--- src/rtl/cpu_pkg.sv ---
// Shared CPU definitions: loader state encoding and instruction constants
// used by both the program loader and the halt decode.
package cpu_pkg;
    localparam int          INSTR_BYTES = 4;
    localparam logic [31:0] HALT_WORD   = 32'hFFFF_FFFF;

    typedef enum logic [3:0] {
        LD_IDLE,
        LD_LEN_LO,
        LD_LEN_HI,
        LD_DATA,
        LD_WRITE,
        LD_HALT_WR,
        LD_CHECK,
        LD_DONE,
        LD_ERROR
    } loader_state_t;
endpackage

--- src/rtl/program_loader_if.sv ---
// Byte-stream input and instruction-memory write port of the program loader.
interface program_loader_if;
    logic        byte_valid;
    logic [7:0]  byte_data;
    logic        byte_ready;
    logic        mem_we;
    logic [31:0] mem_addr;
    logic [31:0] mem_wdata;

    // master: the loader (consumes bytes, drives memory writes)
    modport master (
        input  byte_valid, byte_data,
        output byte_ready, mem_we, mem_addr, mem_wdata
    );
    // slave: byte source / instruction memory side
    modport slave (
        output byte_valid, byte_data,
        input  byte_ready, mem_we, mem_addr, mem_wdata
    );
endinterface

--- src/rtl/byte_assembler.sv ---
// Little-endian byte-to-word assembler: collects INSTR_BYTES bytes and flags
// the byte that completes a word, presenting the full word combinationally.
module byte_assembler
    import cpu_pkg::*;
(
    input  logic        clock,
    input  logic        reset_n,
    input  logic        clear,
    input  logic        byte_en,
    input  logic [7:0]  byte_data,
    output logic [31:0] word_nxt,
    output logic        word_valid
);
    logic [1:0]  cnt;
    logic [23:0] word_q;

    // Only the three earlier bytes need storage; the last one arrives live.
    assign word_nxt   = {byte_data, word_q};
    assign word_valid = byte_en && (cnt == 2'(INSTR_BYTES - 1));

    always_ff @(posedge clock or negedge reset_n) begin
        if (!reset_n) begin
            cnt    <= '0;
            word_q <= '0;
        end else if (clear) begin
            cnt    <= '0;
            word_q <= '0;
        end else if (byte_en) begin
            cnt    <= cnt + 2'd1;
            word_q <= {byte_data, word_q[23:8]};
        end
    end
endmodule

--- src/rtl/program_loader.sv ---
// Streams a length-prefixed, XOR-checksummed program into instruction memory
// and holds the CPU in reset until the load verifies.
module program_loader
    import cpu_pkg::*;
#(
    parameter int          MAX_WORDS   = 256,
    parameter int          APPEND_HALT = 1,
    parameter logic [31:0] HALT_WORD   = cpu_pkg::HALT_WORD
) (
    input  logic                    clock,
    input  logic                    reset_n,
    input  logic                    start,
    program_loader_if.master        bus,
    output logic                    cpu_reset,
    output logic                    done,
    output logic                    error,
    output logic [15:0]             words_loaded
);
    // Largest legal word count leaves room for the halt word when appended.
    localparam logic [16:0] LEN_LIMIT =
        17'(MAX_WORDS - ((APPEND_HALT != 0) ? 1 : 0));

    loader_state_t state, state_nxt;
    logic [7:0]  len_lo;
    logic [15:0] len;
    logic [7:0]  chk;
    logic        xfer, launch, asm_en, word_valid;
    logic [15:0] len_full;
    logic [31:0] word_nxt;

    assign xfer     = bus.byte_valid && bus.byte_ready;
    assign len_full = {bus.byte_data, len_lo};
    assign asm_en   = xfer && (state == LD_DATA);

    byte_assembler u_asm (
        .clock      (clock),
        .reset_n    (reset_n),
        .clear      (launch),
        .byte_en    (asm_en),
        .byte_data  (bus.byte_data),
        .word_nxt   (word_nxt),
        .word_valid (word_valid)
    );

    always_ff @(posedge clock or negedge reset_n) begin
        if (!reset_n) state <= LD_IDLE;
        else          state <= state_nxt;
    end

    always_comb begin
        state_nxt = state;
        launch    = 1'b0;
        unique case (state)
            LD_IDLE, LD_DONE, LD_ERROR: begin
                if (start) begin
                    state_nxt = LD_LEN_LO;
                    launch    = 1'b1;
                end
            end
            LD_LEN_LO: if (xfer) state_nxt = LD_LEN_HI;
            LD_LEN_HI: begin
                if (xfer) begin
                    if (len_full == 16'd0 || {1'b0, len_full} > LEN_LIMIT)
                        state_nxt = LD_ERROR;
                    else
                        state_nxt = LD_DATA;
                end
            end
            LD_DATA: if (word_valid) state_nxt = LD_WRITE;
            LD_WRITE: begin
                if (words_loaded + 16'd1 == len)
                    state_nxt = (APPEND_HALT != 0) ? LD_HALT_WR : LD_CHECK;
                else
                    state_nxt = LD_DATA;
            end
            LD_HALT_WR: state_nxt = LD_CHECK;
            LD_CHECK: begin
                if (xfer) state_nxt = (bus.byte_data == chk) ? LD_DONE : LD_ERROR;
            end
            default: state_nxt = LD_IDLE;
        endcase
    end

    // Outputs are registered from the next state so they align with it.
    always_ff @(posedge clock or negedge reset_n) begin
        if (!reset_n) begin
            bus.byte_ready <= 1'b0;
            bus.mem_we     <= 1'b0;
            bus.mem_addr   <= '0;
            bus.mem_wdata  <= '0;
            cpu_reset      <= 1'b1;
            done           <= 1'b0;
            error          <= 1'b0;
            words_loaded   <= '0;
            len_lo         <= '0;
            len            <= '0;
            chk            <= '0;
        end else begin
            bus.byte_ready <= (state_nxt == LD_LEN_LO) || (state_nxt == LD_LEN_HI) ||
                              (state_nxt == LD_DATA)   || (state_nxt == LD_CHECK);
            bus.mem_we     <= (state_nxt == LD_WRITE) || (state_nxt == LD_HALT_WR);
            cpu_reset      <= (state_nxt != LD_DONE);
            done           <= (state_nxt == LD_DONE);
            error          <= (state_nxt == LD_ERROR);

            if (launch) begin
                chk          <= '0;
                words_loaded <= '0;
            end else if (xfer && state != LD_CHECK) begin
                chk <= chk ^ bus.byte_data;
            end

            if (xfer && state == LD_LEN_LO) len_lo <= bus.byte_data;
            if (xfer && state == LD_LEN_HI) len    <= len_full;

            if (state == LD_DATA && state_nxt == LD_WRITE) begin
                bus.mem_addr  <= {14'd0, words_loaded, 2'b00};
                bus.mem_wdata <= word_nxt;
            end
            if (state_nxt == LD_HALT_WR) begin
                bus.mem_addr  <= {14'd0, len, 2'b00};
                bus.mem_wdata <= HALT_WORD;
            end
            if (state == LD_WRITE) words_loaded <= words_loaded + 16'd1;
        end
    end
endmodule
--- src/flat_wrapper.sv ---
// flat-port wrapper written by rule: the top's interface ports become plain ports
module program_loader_flat import cpu_pkg::*;
#(
    parameter int          MAX_WORDS   = 256,
    parameter int          APPEND_HALT = 1,
    parameter logic [31:0] HALT_WORD   = cpu_pkg::HALT_WORD
)
  (clock, reset_n, start, cpu_reset, done, error, words_loaded, bus_byte_valid, bus_byte_data, bus_byte_ready, bus_mem_we, bus_mem_addr, bus_mem_wdata);
  program_loader_if bus_i ();
  input  logic clock;
  input  logic reset_n;
  input  logic start;
  output logic cpu_reset;
  output logic done;
  output logic error;
  output logic [15:0] words_loaded;
  input wire logic [$bits(bus_i.byte_valid)-1:0] bus_byte_valid;
  input wire logic [$bits(bus_i.byte_data)-1:0] bus_byte_data;
  output wire logic [$bits(bus_i.byte_ready)-1:0] bus_byte_ready;
  output wire logic [$bits(bus_i.mem_we)-1:0] bus_mem_we;
  output wire logic [$bits(bus_i.mem_addr)-1:0] bus_mem_addr;
  output wire logic [$bits(bus_i.mem_wdata)-1:0] bus_mem_wdata;
  assign bus_i.byte_valid = bus_byte_valid;
  assign bus_i.byte_data = bus_byte_data;
  assign bus_byte_ready = bus_i.byte_ready;
  assign bus_mem_we = bus_i.mem_we;
  assign bus_mem_addr = bus_i.mem_addr;
  assign bus_mem_wdata = bus_i.mem_wdata;
  program_loader #(.MAX_WORDS(MAX_WORDS), .APPEND_HALT(APPEND_HALT), .HALT_WORD(HALT_WORD)) u_core (.clock(clock), .reset_n(reset_n), .start(start), .bus(bus_i), .cpu_reset(cpu_reset), .done(done), .error(error), .words_loaded(words_loaded));
endmodule
--- config.mk ---
export PLATFORM = ihp-sg13g2
export DESIGN_NAME = program_loader_flat
export DESIGN_NICKNAME = d
export VERILOG_FILES = /design/src/rtl/cpu_pkg.sv /design/src/rtl/program_loader_if.sv /design/src/rtl/byte_assembler.sv /design/src/rtl/program_loader.sv /design/src/flat_wrapper.sv
export SDC_FILE = /design/constraint.sdc
export NUM_CORES = 1
export LEC_CHECK = 0
export BUFFER_PORTS_ARGS = -buffer_cell sg13g2_buf_1
export CAP_MARGIN = 20
export CORE_MARGIN = 24
export CORE_UTILIZATION = 37
export DETAILED_ROUTE_END_ITERATION = 10
export GPL_ROUTABILITY_DRIVEN = 0
export GPL_TIMING_DRIVEN = 0
export HOLD_SLACK_MARGIN = 0.1
export REMOVE_ABC_BUFFERS = 1
export SYNTH_ARGS = -nofsm -noshare
export SYNTH_HDL_FRONTEND = slang
export SYNTH_SLANG_ARGS = --single-unit
--- constraint.sdc ---
create_clock -name clock -period 2.2 [get_ports clock]
set_input_delay 0.22 -clock clock [delete_from_list [all_inputs] [get_ports clock]]
set_output_delay 0.22 -clock clock [all_outputs]
set_load 0.02 [all_outputs]
# --- After elaboration in Yosys (flattened, before gate mapping) ---
# Cells that the tools add are included.
word_totals:
  output_inout_bits: 85
  ff_bits: 147
  input_bits: 12
classes:
  bitwise_logic: 1
  n_eq_ne: 21
  add_sub_neg: 2
  n_reduce_logical: 19
  magnitude_cmp: 1
  muxes: 23
op_table:
  columns: ["op", "count"]
  rows:
  - ["$mux 32", 4]
  - ["$mux 24", 2]
  - ["$eq 4x3->1 const B", 8]
  - ["$mux 16", 2]
  - ["$mux 4", 7]
  - ["$pmux 4 s7", 1]
  - ["$add 16x1->16 const B", 1]
  - ["$eq 16x16->1", 1]
  - ["$eq 4x2->1 const B", 4]
  - ["$gt 16x8->1 const B", 1]
  - ["$logic_not 16->1", 1]
  - ["$mux 8", 2]
  - ["$eq 4x1->1 const B", 2]
  - ["$eq 4x4->1 const B", 2]
  - ["$eq 8x8->1", 1]
  - ["$ne 4x3->1 const B", 2]
  - ["$reduce_bool 2->1", 4]
  - ["$xor 8x8->8", 1]
  - ["$logic_and 1x1->1", 7]
  - ["$logic_or 1x1->1", 5]
  - ["$logic_not 4->1", 1]
  - ["$mux 2", 2]
  - ["$mux 3", 1]
  - ["$reduce_or 3->1", 1]
  - ["other kinds (3)", 4]

# --- Depth between registers and ports, before layout ---
# Gate-level depths: netlist of the first run.
logic_depth:
  depth_word: 9
  depth_mapped: 12
  depth_no_buf: 7

# --- Modules after synthesis ---
# Synthesis of the first run repeated with hierarchy kept, for this count alone.
unflattened:
  hier_cells: 733
  area_unflattened_um2: 12487.8
modules_own_cells:
  columns: ["mod", "cells_each", "seq_area_each_um2", "n_inst", "area_each_um2"]
  rows:
  - ["program_loader", 611, 5094.8, 1, 10063.8]
  - ["byte_assembler", 122, 1273.7, 1, 2424.0]

# --- Worst setup path before layout of the first run ---
# OpenSTA, ideal clock, no wires.
synth_timing:
  path_kind: "register -> register"
  start: "reg u_core.words_loaded[4]"
  end: "reg, netlist name u_core.bus.mem_wdata[0]"
  period_less_slack_ns: 1.752
  setup_time_ns: 0.126
  arrival_ns: 1.626
  path_buffers: 4
  path_stages_with_launch: 12
  slack_ns: 0.448
  required_time_ns: 2.074
  cell_sequence: "dfrbpq_1 -> buf_8 -> nand4_1 -> nor4_2 -> mux2_1 -> nor3_2 -> nor2_1 -> nand3_1 -> buf_1 -> buf_8 -> buf_4 -> nand3_1"
synth_between:
  elab_chain_cells: 7
  elab_cells_between_ends: 9
  cone_classes: "1 x add/sub; 3 x eq/ne; 3 x mux; 2 x reduce/logical"
synth_lines:
  columns: ["item", "line_no", "rtl"]
  rows:
  - ["start, declared", "program_loader.sv:17", "output logic [15:0] words_loaded"]
  - ["start signal, assigned", "program_loader.sv:124", "if (state == LD_WRITE) words_loaded <= words_loaded + 16'd1;"]
  - ["$add 16x1->16 (*)", "program_loader.sv:71", "if (words_loaded + 16'd1 == len)"]
  - ["$eq 16x16->1 (*)", "program_loader.sv:71", null]
  - ["$mux 3 (*)", "program_loader.sv:71", null]
  - ["$pmux 4 s7 (*)", "program_loader.sv:53", "unique case (state)"]
  - ["$eq 4x3->1", "program_loader.sv:116", "if (state == LD_DATA && state_nxt == LD_WRITE) begin"]
  - ["$logic_and 1x1->1", "program_loader.sv:116", null]
  - ["$reduce_bool 2->1 (no line)", null, null]
# Mark *: on every way between the ends. The rest lies on a longest branch, timed or not.
# A chain may end at the register's enable or synchronous reset.

# --- Final worst setup path of the first run ---
layout_timing:
  start: "reg u_core.words_loaded[5]"
  end: "reg, netlist name u_core.bus.mem_addr[8]"
layout_between:
  elab_chain_cells: 7
  elab_cells_between_ends: 9
  cone_classes: "1 x add/sub; 3 x eq/ne; 3 x mux; 2 x reduce/logical"
layout_lines:
  columns: ["item", "line_no"]
  rows:
  - ["$add 16x1->16 (*)", "program_loader.sv:71"]
  - ["$eq 16x16->1 (*)", "program_loader.sv:71"]
  - ["$mux 3 (*)", "program_loader.sv:71"]
  - ["$pmux 4 s7 (*)", "program_loader.sv:53"]
  - ["$eq 4x3->1", "program_loader.sv:116"]
  - ["$logic_and 1x1->1", "program_loader.sv:116"]
  - ["$reduce_bool 2->1 (no line)", null]
# Marked as above.

==> insert_results.sql, run 1 <==
INSERT INTO impl_metrics (metric_group, metric, value, unit) VALUES
('run_status', 'run_status', 'finished, violations left', ''),
('run_status', 'violated_checks', 'max-fanout violations', ''),
('sta', 'grt_setup_unrepaired', 'no', ''),
('sta', 'drv_fanout', '1', ''),
('power', 'p_sw', '1.72', 'mW'),
('power', 'netSwitchingFraction', '0.213', ''),
('worst_hold_path', 'min-delay-path-class', 'in -> reg', ''),
('floorplan', 'tapcell.inserted', '0', ''),
('critical_path', 'path_class', 'reg -> reg', ''),
('global_routing', 'grt_util_all_layers', '0.0696', ''),
('clock_tree', 'cts.hold.buffers_added', '0', ''),
('global_routing', 'grt_pass1_wl', '40.9', 'mm'),
('global_routing', 'grt_remaining_overflow', '0', ''),
('finish', 'synthToLayoutAreaGrowth', '19.8', '%'),
('floorplan', 'design.die.area', '0.0519', 'mm²'),
('global_routing', 'via_count_of_the_first_global_routing_pass', '5657', ''),
('finish', 'layout.nets', '884', ''),
('placed_design', 'count_of_buffers_from_port_buffering', '80', ''),
('clock_tree', 'cts_tree', 'built', ''),
('clock_tree', 'path_clk_slew', '0.02', 'ns'),
('critical_path', 'path_buf_inv', '6', ''),
('global_routing', 'antenna_found_initial', '0', ''),
('floorplan', 'core_region_area', '0.0312', 'mm²'),
('critical_path', 'critical-path-slowest-cell', 'sg13g2_dfrbpq_2', ''),
('sta', 'finClkSkew', '0.00749', 'ns'),
('power', 'power_frac_comb', '0.136', ''),
('synth', 'synth_area', '0.0120', 'mm²'),
('sta', 'final-max-slew-violation-count', '0', ''),
('floorplan', 'die_w', '228', 'µm'),
('sta', 'post-route-period-util', '0.924', ''),
('power', 'finalPower', '8.07', 'mW'),
('finish', 'layout-drive-gt1-share', '0.0975', ''),
('drt', 'route.layer.metal2.wl', '13.8', 'mm'),
('clock_tree', 'cts_root_buf', 'sg13g2_buf_8', ''),
('finish', 'final_util', '0.459', ''),
('critical_path', 'worst-endpoint-arrival', '2.27', 'ns'),
('critical_path', 'endpoint_kind', 'flop', ''),
('flow_run', 'timing.max_cap.violations', '0', ''),
('drt', 'drtPass1Iterations', '5', ''),
('drt', 'drt_drc_violations_left', '0', ''),
('critical_path', 'cp.required', '2.44', 'ns'),
('drt', 'routed_wire_length_per_instance', '31.2', 'µm'),
('power', 'power_leakage', '1150', 'nW'),
('critical_path', 'worst-path-max-fanout', '8', ''),
('sta', 'report.final.setup_viol', '0', ''),
('placed_design', 'detailedPlacementHpwl', '20.2', 'mm'),
('sta', 'fmax', '492', 'MHz'),
('synth', 'synth_cell_types', '32', ''),
('power', 'p_per_area', '563', 'mW/mm²'),
('synth', 'yosysWarningCount', '1', ''),
('placed_design', 'placed_area', '0.0126', 'mm²'),
('power', 'irDropWorstVdd', '8.79', 'mV'),
('power', 'cell_internal_pwr', '6.35', 'mW'),
('clock_tree', 'cts.htree.levels', '5', ''),
('floorplan', 'num_io_pins', '97', ''),
('floorplan', 'row_count', '46', ''),
('synth', 'seq_area_frac_synth', '0.532', ''),
('clock_tree', 'cts-root-to-sink-buffers', '3', ''),
('sta', 'finalSetupTns', '0', 'ns'),
('drt', 'route.detailed.vias_per_inst', '6.18', ''),
('critical_path', 'path_delay_family', 'buffers and inverters', ''),
('critical_path', 'critical_path.cell_chain', 'nand4_1 > buf_4 > nor4_2 > buf_2 > buf_2 > buf_1 > and4_1 > nor3_2 > buf_4 > nor3_2 > a21o_1 > buf_1 > o21ai_1', ''),
('synth', 'synth.avg_cell_area', '16.8', 'µm²'),
('global_routing', 'largest_net_degree_at_the_start_of_global_routing', '17', ''),
('power', 'clockPowerShare', '0.377', ''),
('finish', 'antenna_cells', '0', ''),
('synth', 'postSynthCellCount', '714', ''),
('drt', 'drt-total-wl', '27.2', 'mm'),
('drt', 'routed-wl-metal3', '13.0', 'mm'),
('sta', 'max-slew-margin-rel', '0.865', ''),
('drt', 'detailroute.wirelength.metal4', '487', 'µm');
power by group through the flow:
stage | sequential (mW) | combinational [mW] | clock (mW)
floorplan | 3.90 | 0.736 | 0
global placement | 3.98 | 0.974 | 0
detailed placement | 3.95 | 1.06 | 0
CTS | 3.93 | 1.08 | 3.05
global route | 3.98 | 1.20 | 3.17
finish | 3.94 | 1.10 | 3.04
metal layers:
layer	vias to the layer above	track usage	share of wire
Metal2	2521	0.165	0.51
Metal1	2782	-	-
Metal3	86	0.118	0.48
Metal5	-	0	0
Metal4	0	0	0.018
synthesized netlist by cell type:
master	number	area, µm²
sg13g2_xnor2_1	16	232
sg13g2_a21oi_1	15	136
sg13g2_mux2_1	45	816
sg13g2_buf_8	4	94.3
sg13g2_nand3b_1	5	63.5
sg13g2_o21ai_1	64	581
sg13g2_nand3_1	48	435
sg13g2_and3_1	3	38.1
sg13g2_and4_1	3	43.5
sg13g2_nor4_1	10	109
sg13g2_nor3_2	3	49.0
sg13g2_nor2_1	28	203
sg13g2_nand4_1	10	109
sg13g2_buf_4	3	43.5
sg13g2_buf_1	66	479
sg13g2_nor3_1	17	154
sg13g2_a221oi_1	1	14.5
sg13g2_a21o_1	6	76.2
sg13g2_nor2b_1	13	118
sg13g2_xor2_1	11	160
sg13g2_nor4_2	2	43.5
sg13g2_a22oi_1	10	108
sg13g2_inv_1	19	103
sg13g2_buf_2	7	63.5
sg13g2_or2_1	2	18.1
sg13g2_or3_1	1	12.7
sg13g2_nand2_1	147	1070
sg13g2_nand2b_1	9	81.6
sg13g2_tielo	1	7.26
sg13g2_nand2_2	1	10.9
sg13g2_and2_1	14	127
sg13g2_dfrbpq_1	130	6370
area by class of cell:
class / count / area (µm²)
flip-flops and latches: 130 / 6370
clock buffers: 49 / 1500
clock inverters: 2 / 10.9
repair buffers: 172 / 1390
fillers: 1833 / 16900
tie cells: 16 / 116
multi-input cells: 484 / 4830
inverters: 19 / 103
registers in the layout, indices dropped and copies added (netlist names):
name,count
u_core.bus.mem_wdata,32
u_core.u_asm.word_q,24
u_core.bus.mem_addr,16
u_core.len,16
u_core.words_loaded,16
u_core.chk,8
u_core.len_lo,8
u_core.state,3
u_core.u_asm.cnt,2
u_core.bus.byte_ready,1
u_core.bus.mem_we,1
u_core.cpu_reset,1
u_core.done,1
u_core.error,1
per-stage QoR:
stage	hold slack (ns)	instances	worst slack, ns
floorplan	0.272	649	-0.498
global placement	0.282	729	-1.69
detailed placement	0.284	809	-0.871
global route	0.143	872	0.0168
finish	0.155	872	0.167
CTS	0.143	872	0.0118
logic make-up after synthesis:
group | count (synthesis) | share of synthesized area
compound gates | 96 | 0.0765
xor+xnor | 27 | 0.0327
buf+inv | 99 | 0.0655
flops | 130 | 0.532
mux | 45 | 0.0682
other cells | 1 | 0.000606
simple gates | 316 | 0.224
final timing paths:
check | end | cells after the start | slack (ns) | start
min in group asynchronous | u_core.len_lo[7] | 2 | 0.29 | reset_n
worst max register to register | u_core.bus.mem_addr[8] | 13 | 0.17 | u_core.words_loaded[5]
worst min-delay path | u_core.u_asm.word_q[18] | 3 | 0.16 | bus_byte_data[2]
worst max-delay path | u_core.bus.mem_addr[8] | 13 | 0.17 | u_core.words_loaded[5]
worst min register to register | u_core.u_asm.word_q[4] | 2 | 0.29 | u_core.u_asm.word_q[12]
max in group asynchronous | u_core.len[7] | 4 | 1.27 | reset_n
cells in the final DEF, fill, tap and decap left out, types with 10 or more instances in the layout:
master	netlist	layout
sg13g2_mux2_1	45	45
sg13g2_o21ai_1	64	64
sg13g2_buf_1	66	149
sg13g2_xor2_1	11	11
sg13g2_nand3_1	48	48
sg13g2_nand2_1	147	147
sg13g2_a22oi_1	10	10
sg13g2_nor2b_1	13	13
sg13g2_nor3_1	17	16
sg13g2_inv_1	19	21
sg13g2_and2_1	14	14
sg13g2_buf_8	4	37
sg13g2_nor2_1	28	26
sg13g2_buf_2	7	11
sg13g2_a21oi_1	15	15
sg13g2_dfrbpq_1	130	127
sg13g2_tielo	1	16
sg13g2_xnor2_1	16	16
sg13g2_nand4_1	10	10
sg13g2_buf_16	0	16
repair_timing:
action                     CTS  global route
setup buffers               13             0
resized for setup           15            21
setup endpoints to repair   52            48
pin swaps                    6             2
worst min-delay path: stages:
cell,delay (ns)
sg13g2_buf_1,0.15
sg13g2_nand2_1,0.06
sg13g2_o21ai_1,0.04
Power figures use the tool's default switching activity.
==> run 2: changes to the inputs <==
--- a/config.mk
+++ b/config.mk
@@ -8,7 +8,7 @@
 export BUFFER_PORTS_ARGS = -buffer_cell sg13g2_buf_1
 export CAP_MARGIN = 20
 export CORE_MARGIN = 24
-export CORE_UTILIZATION = 37
+export CORE_UTILIZATION = 40
 export DETAILED_ROUTE_END_ITERATION = 10
 export GPL_ROUTABILITY_DRIVEN = 0
 export GPL_TIMING_DRIVEN = 0
==> run 2 against run 1 <==
The run still ends with max-fanout violations unresolved. Largest cell class unchanged. Cell count is 0.23% higher. Register-to-register slack worse by 0.02 ns. Largest power group unchanged. Worst hold slack worse by 0.018 ns. Clock power hardly changed. Clock skew is 0.0035 ns higher. Critical endpoint is now u_core.bus.mem_wdata[20]. Design area is 0.13% lower. Highest routed layer is now Metal5. Global-route usage is 0.34 points higher. Non-clock buffer count is 2 higher. Critical path depth is 1 higher. Combinational power hardly changed.
==> insert_results.sql, run 2 (synthesis results as in run 1) <==
INSERT INTO impl_metrics (metric_group, metric, value, unit) VALUES
('sta', 'max-slew-margin-rel', '0.863', ''),
('sta', 'finalSetupTns', '0', 'ns'),
('power', 'finalPower', '8.05', 'mW'),
('finish', 'final_cell_mix', 'sg13g2_buf_1 (156), sg13g2_nand2_1 (147), sg13g2_dfrbpq_1 (129), sg13g2_o21ai_1 (64), sg13g2_nand3_1 (48)', ''),
('global_routing', 'grt_remaining_overflow', '0', ''),
('global_routing', 'via_count_of_the_first_global_routing_pass', '5629', ''),
('power', 'power_leakage', '1030', 'nW'),
('clock_tree', 'cts-root-to-sink-buffers', '3', ''),
('sta', 'number_of_hold_violations_in_the_final_report', '0', ''),
('sta', 'final-max-slew-violation-count', '0', ''),
('finish', 'synthToLayoutAreaGrowth', '19.6', '%'),
('critical_path', 'worst-endpoint-arrival', '2.29', 'ns'),
('clock_tree', 'path_clk_slew', '0.02', 'ns'),
('power', 'irDropWorstVdd', '6.67', 'mV'),
('clock_tree', 'cts_tree', 'built', ''),
('power', 'p_per_area', '562', 'mW/mm²'),
('drt', 'routed-wl-metal3', '11.9', 'mm'),
('drt', 'first_iter_violations', '291', ''),
('sta', 'tightestPinTransition', '0.344', 'ns'),
('clock_tree', 'clk_latency', '0.37', 'ns'),
('finish', 'reg_top3', 'u_core.bus.mem_wdata x32, u_core.u_asm.word_q x24', ''),
('critical_path', 'worst-path-max-fanout', '8', ''),
('finish', 'top_register', 'u_core.bus.mem_wdata', ''),
('run_status', 'violated_checks', 'max-fanout violations', ''),
('critical_path', 'critical_path.cell_chain', 'buf_2 > nand4_1 > buf_4 > nor3_2 > buf_2 > mux2_1 > inv_1 > nor4_2 > buf_4 > nand3_1 > buf_8 > buf_2 > buf_4 > nand3_1', ''),
('drt', 'drt_drc_violations_left', '0', ''),
('sta', 'final.setup.worst_slack', '0.150', 'ns'),
('critical_path', 'critical-path-slowest-cell', 'sg13g2_dfrbpq_1', ''),
('floorplan', 'initial_core_util', '0.407', ''),
('critical_path', 'endpoint_kind', 'flop', ''),
('floorplan', 'core_region_area', '0.0294', 'mm²'),
('global_routing', 'grt_pass1_wl', '40.6', 'mm'),
('floorplan', 'tapcell.inserted', '0', ''),
('sta', 'finalWorstPathRequiredPeriod', '2.05', 'ns'),
('drt', 'detailroute.wirelength.metal4', '551', 'µm'),
('placed_design', 'count_of_buffers_from_port_buffering', '80', ''),
('global_routing', 'largest_net_degree_at_the_start_of_global_routing', '17', ''),
('placed_design', 'dpl.cell_count', '811', ''),
('drt', 'drtPass1Iterations', '4', ''),
('drt', 'route.detailed.vias_per_inst', '6.15', ''),
('finish', 'largest_register_ffs', '32', ''),
('floorplan', 'design.die.area', '0.0488', 'mm²'),
('sta', 'post-route-period-util', '0.932', ''),
('critical_path', 'critPathMaxStageDelay', '0.22', 'ns'),
('critical_path', 'path_class', 'reg -> reg', ''),
('clock_tree', 'cts_num_sinks', '130', ''),
('flow_run', 'timing.max_cap.violations', '0', ''),
('worst_hold_path', 'min-delay-path-class', 'in -> reg', ''),
('finish', 'antenna_cells', '0', ''),
('clock_tree', 'cts-buffers-inserted', '49', ''),
('clock_tree', 'cts.hold.buffers_added', '0', ''),
('sta', 'report.final.setup_viol', '0', ''),
('placed_design', 'setup_slack_placement', '-0.840', 'ns'),
('floorplan', 'dieHeight', '221', 'µm'),
('floorplan', 'row_count', '45', ''),
('drt', 'top_layer', 'Metal5', ''),
('finish', 'finalNonFillerCells', '874', ''),
('critical_path', 'cp.required', '2.44', 'ns'),
('drt', 'antenna_violating_nets_post_route', '0', ''),
('drt', 'drt-total-wl', '26.2', 'mm'),
('floorplan', 'num_io_pins', '97', ''),
('floorplan', 'die_w', '221', 'µm'),
('finish', 'final_util', '0.487', ''),
('drt', 'routed_wire_length_per_instance', '30.0', 'µm'),
('finish', 'layout-drive-gt1-share', '0.0892', ''),
('global_routing', 'grt_util_all_layers', '0.0729', ''),
('finish', 'layout.nets', '886', ''),
('clock_tree', 'cts.htree.levels', '5', ''),
('sta', 'grt_setup_unrepaired', 'no', ''),
('sta', 'fmax', '488', 'MHz'),
('run_status', 'run_status', 'finished, violations left', ''),
('clock_tree', 'cts_root_buf', 'sg13g2_buf_8', ''),
('drt', 'route.layer.metal2.wl', '13.8', 'mm'),
('critical_path', 'kind_of_start_point_of_the_critical_path', 'flop', ''),
('placed_design', 'detailedPlacementHpwl', '19.7', 'mm'),
('sta', 'drv_fanout', '1', ''),
('finish', 'layout.cells.most_common', 'sg13g2_buf_1', ''),
('sta', 'finClkSkew', '0.0109', 'ns'),
('drt', 'vias', '5375', ''),
('global_routing', 'antenna_found_initial', '0', '');
## run 2: changes by cell type in the layout (fill, tap and decap cells not counted)
cell,previous run,this run
sg13g2_buf_1,149,156
sg13g2_buf_2,11,7
sg13g2_buf_8,37,35
sg13g2_dfrbpq_1,127,129
sg13g2_dfrbpq_2,3,1
sg13g2_buf_4,8,9
sg13g2_nor2_1,26,27
sg13g2_nor2_2,2,1
sg13g2_nor3_1,16,15
sg13g2_nor3_2,4,5
## run 2: final cells by class
| cell class | instances | area (µm²) |
|---|---|---|
| Fill cell | 1694 | 15100 |
| Multi-Input combinational cell | 484 | 4840 |
| Inverter | 19 | 103 |
| Clock buffer | 49 | 1500 |
| Timing Repair Buffer | 174 | 1370 |
| Tie cell | 16 | 116 |
| Clock inverter | 2 | 10.9 |
| Sequential cell | 130 | 6370 |
## run 2: final timing paths
kind                                        start                       end  slack [ns]  depth (start not counted)
hold reg to reg            u_core.u_asm.word_q[0]    u_core.u_asm.word_q[0]        0.29                          2
setup / recovery           u_core.words_loaded[4]  u_core.bus.mem_wdata[20]        0.15                         14
min in group asynchronous                 reset_n             u_core.chk[7]        0.40                          3
max in group asynchronous                 reset_n   u_core.u_asm.word_q[20]        1.30                          5
hold / removal                   bus_byte_data[6]   u_core.u_asm.word_q[22]        0.14                          3
setup reg to reg           u_core.words_loaded[4]  u_core.bus.mem_wdata[20]        0.15                         14
## run 2: metal layers
metal	GRT usage	up-vias
Metal5	0	-
Metal4	0	2
Metal3	0.118	99
Metal2	0.180	2489
Metal1	-	2785
## run 2: power by group
group	switching (mW)	internal [mW]
logic	0.564	0.509
clock network	0.885	2.15
registers	0.248	3.69
## run 2: critical path, delay by kind of cell, from the launching register on
family,cells,cell delay [ns]
buf+inv,8,0.97
simple gates,5,0.63
flops,1,0.22
mux,1,0.12
## run 2: stage by stage
stage                     area [µm²]  hold WS, ns
final                          14300        0.137
after global routing           14300        0.139
after CTS                      14300        0.127
after detailed placement       12600        0.286
after global placement         12000        0.280
after floorplan                11400        0.272
## run 2: repair_timing
action | in CTS | in global routing
setup endpoints to repair | 48 | 32
resized for setup | 15 | 14
setup buffers | 14 | 1
pin swaps | 6 | 4
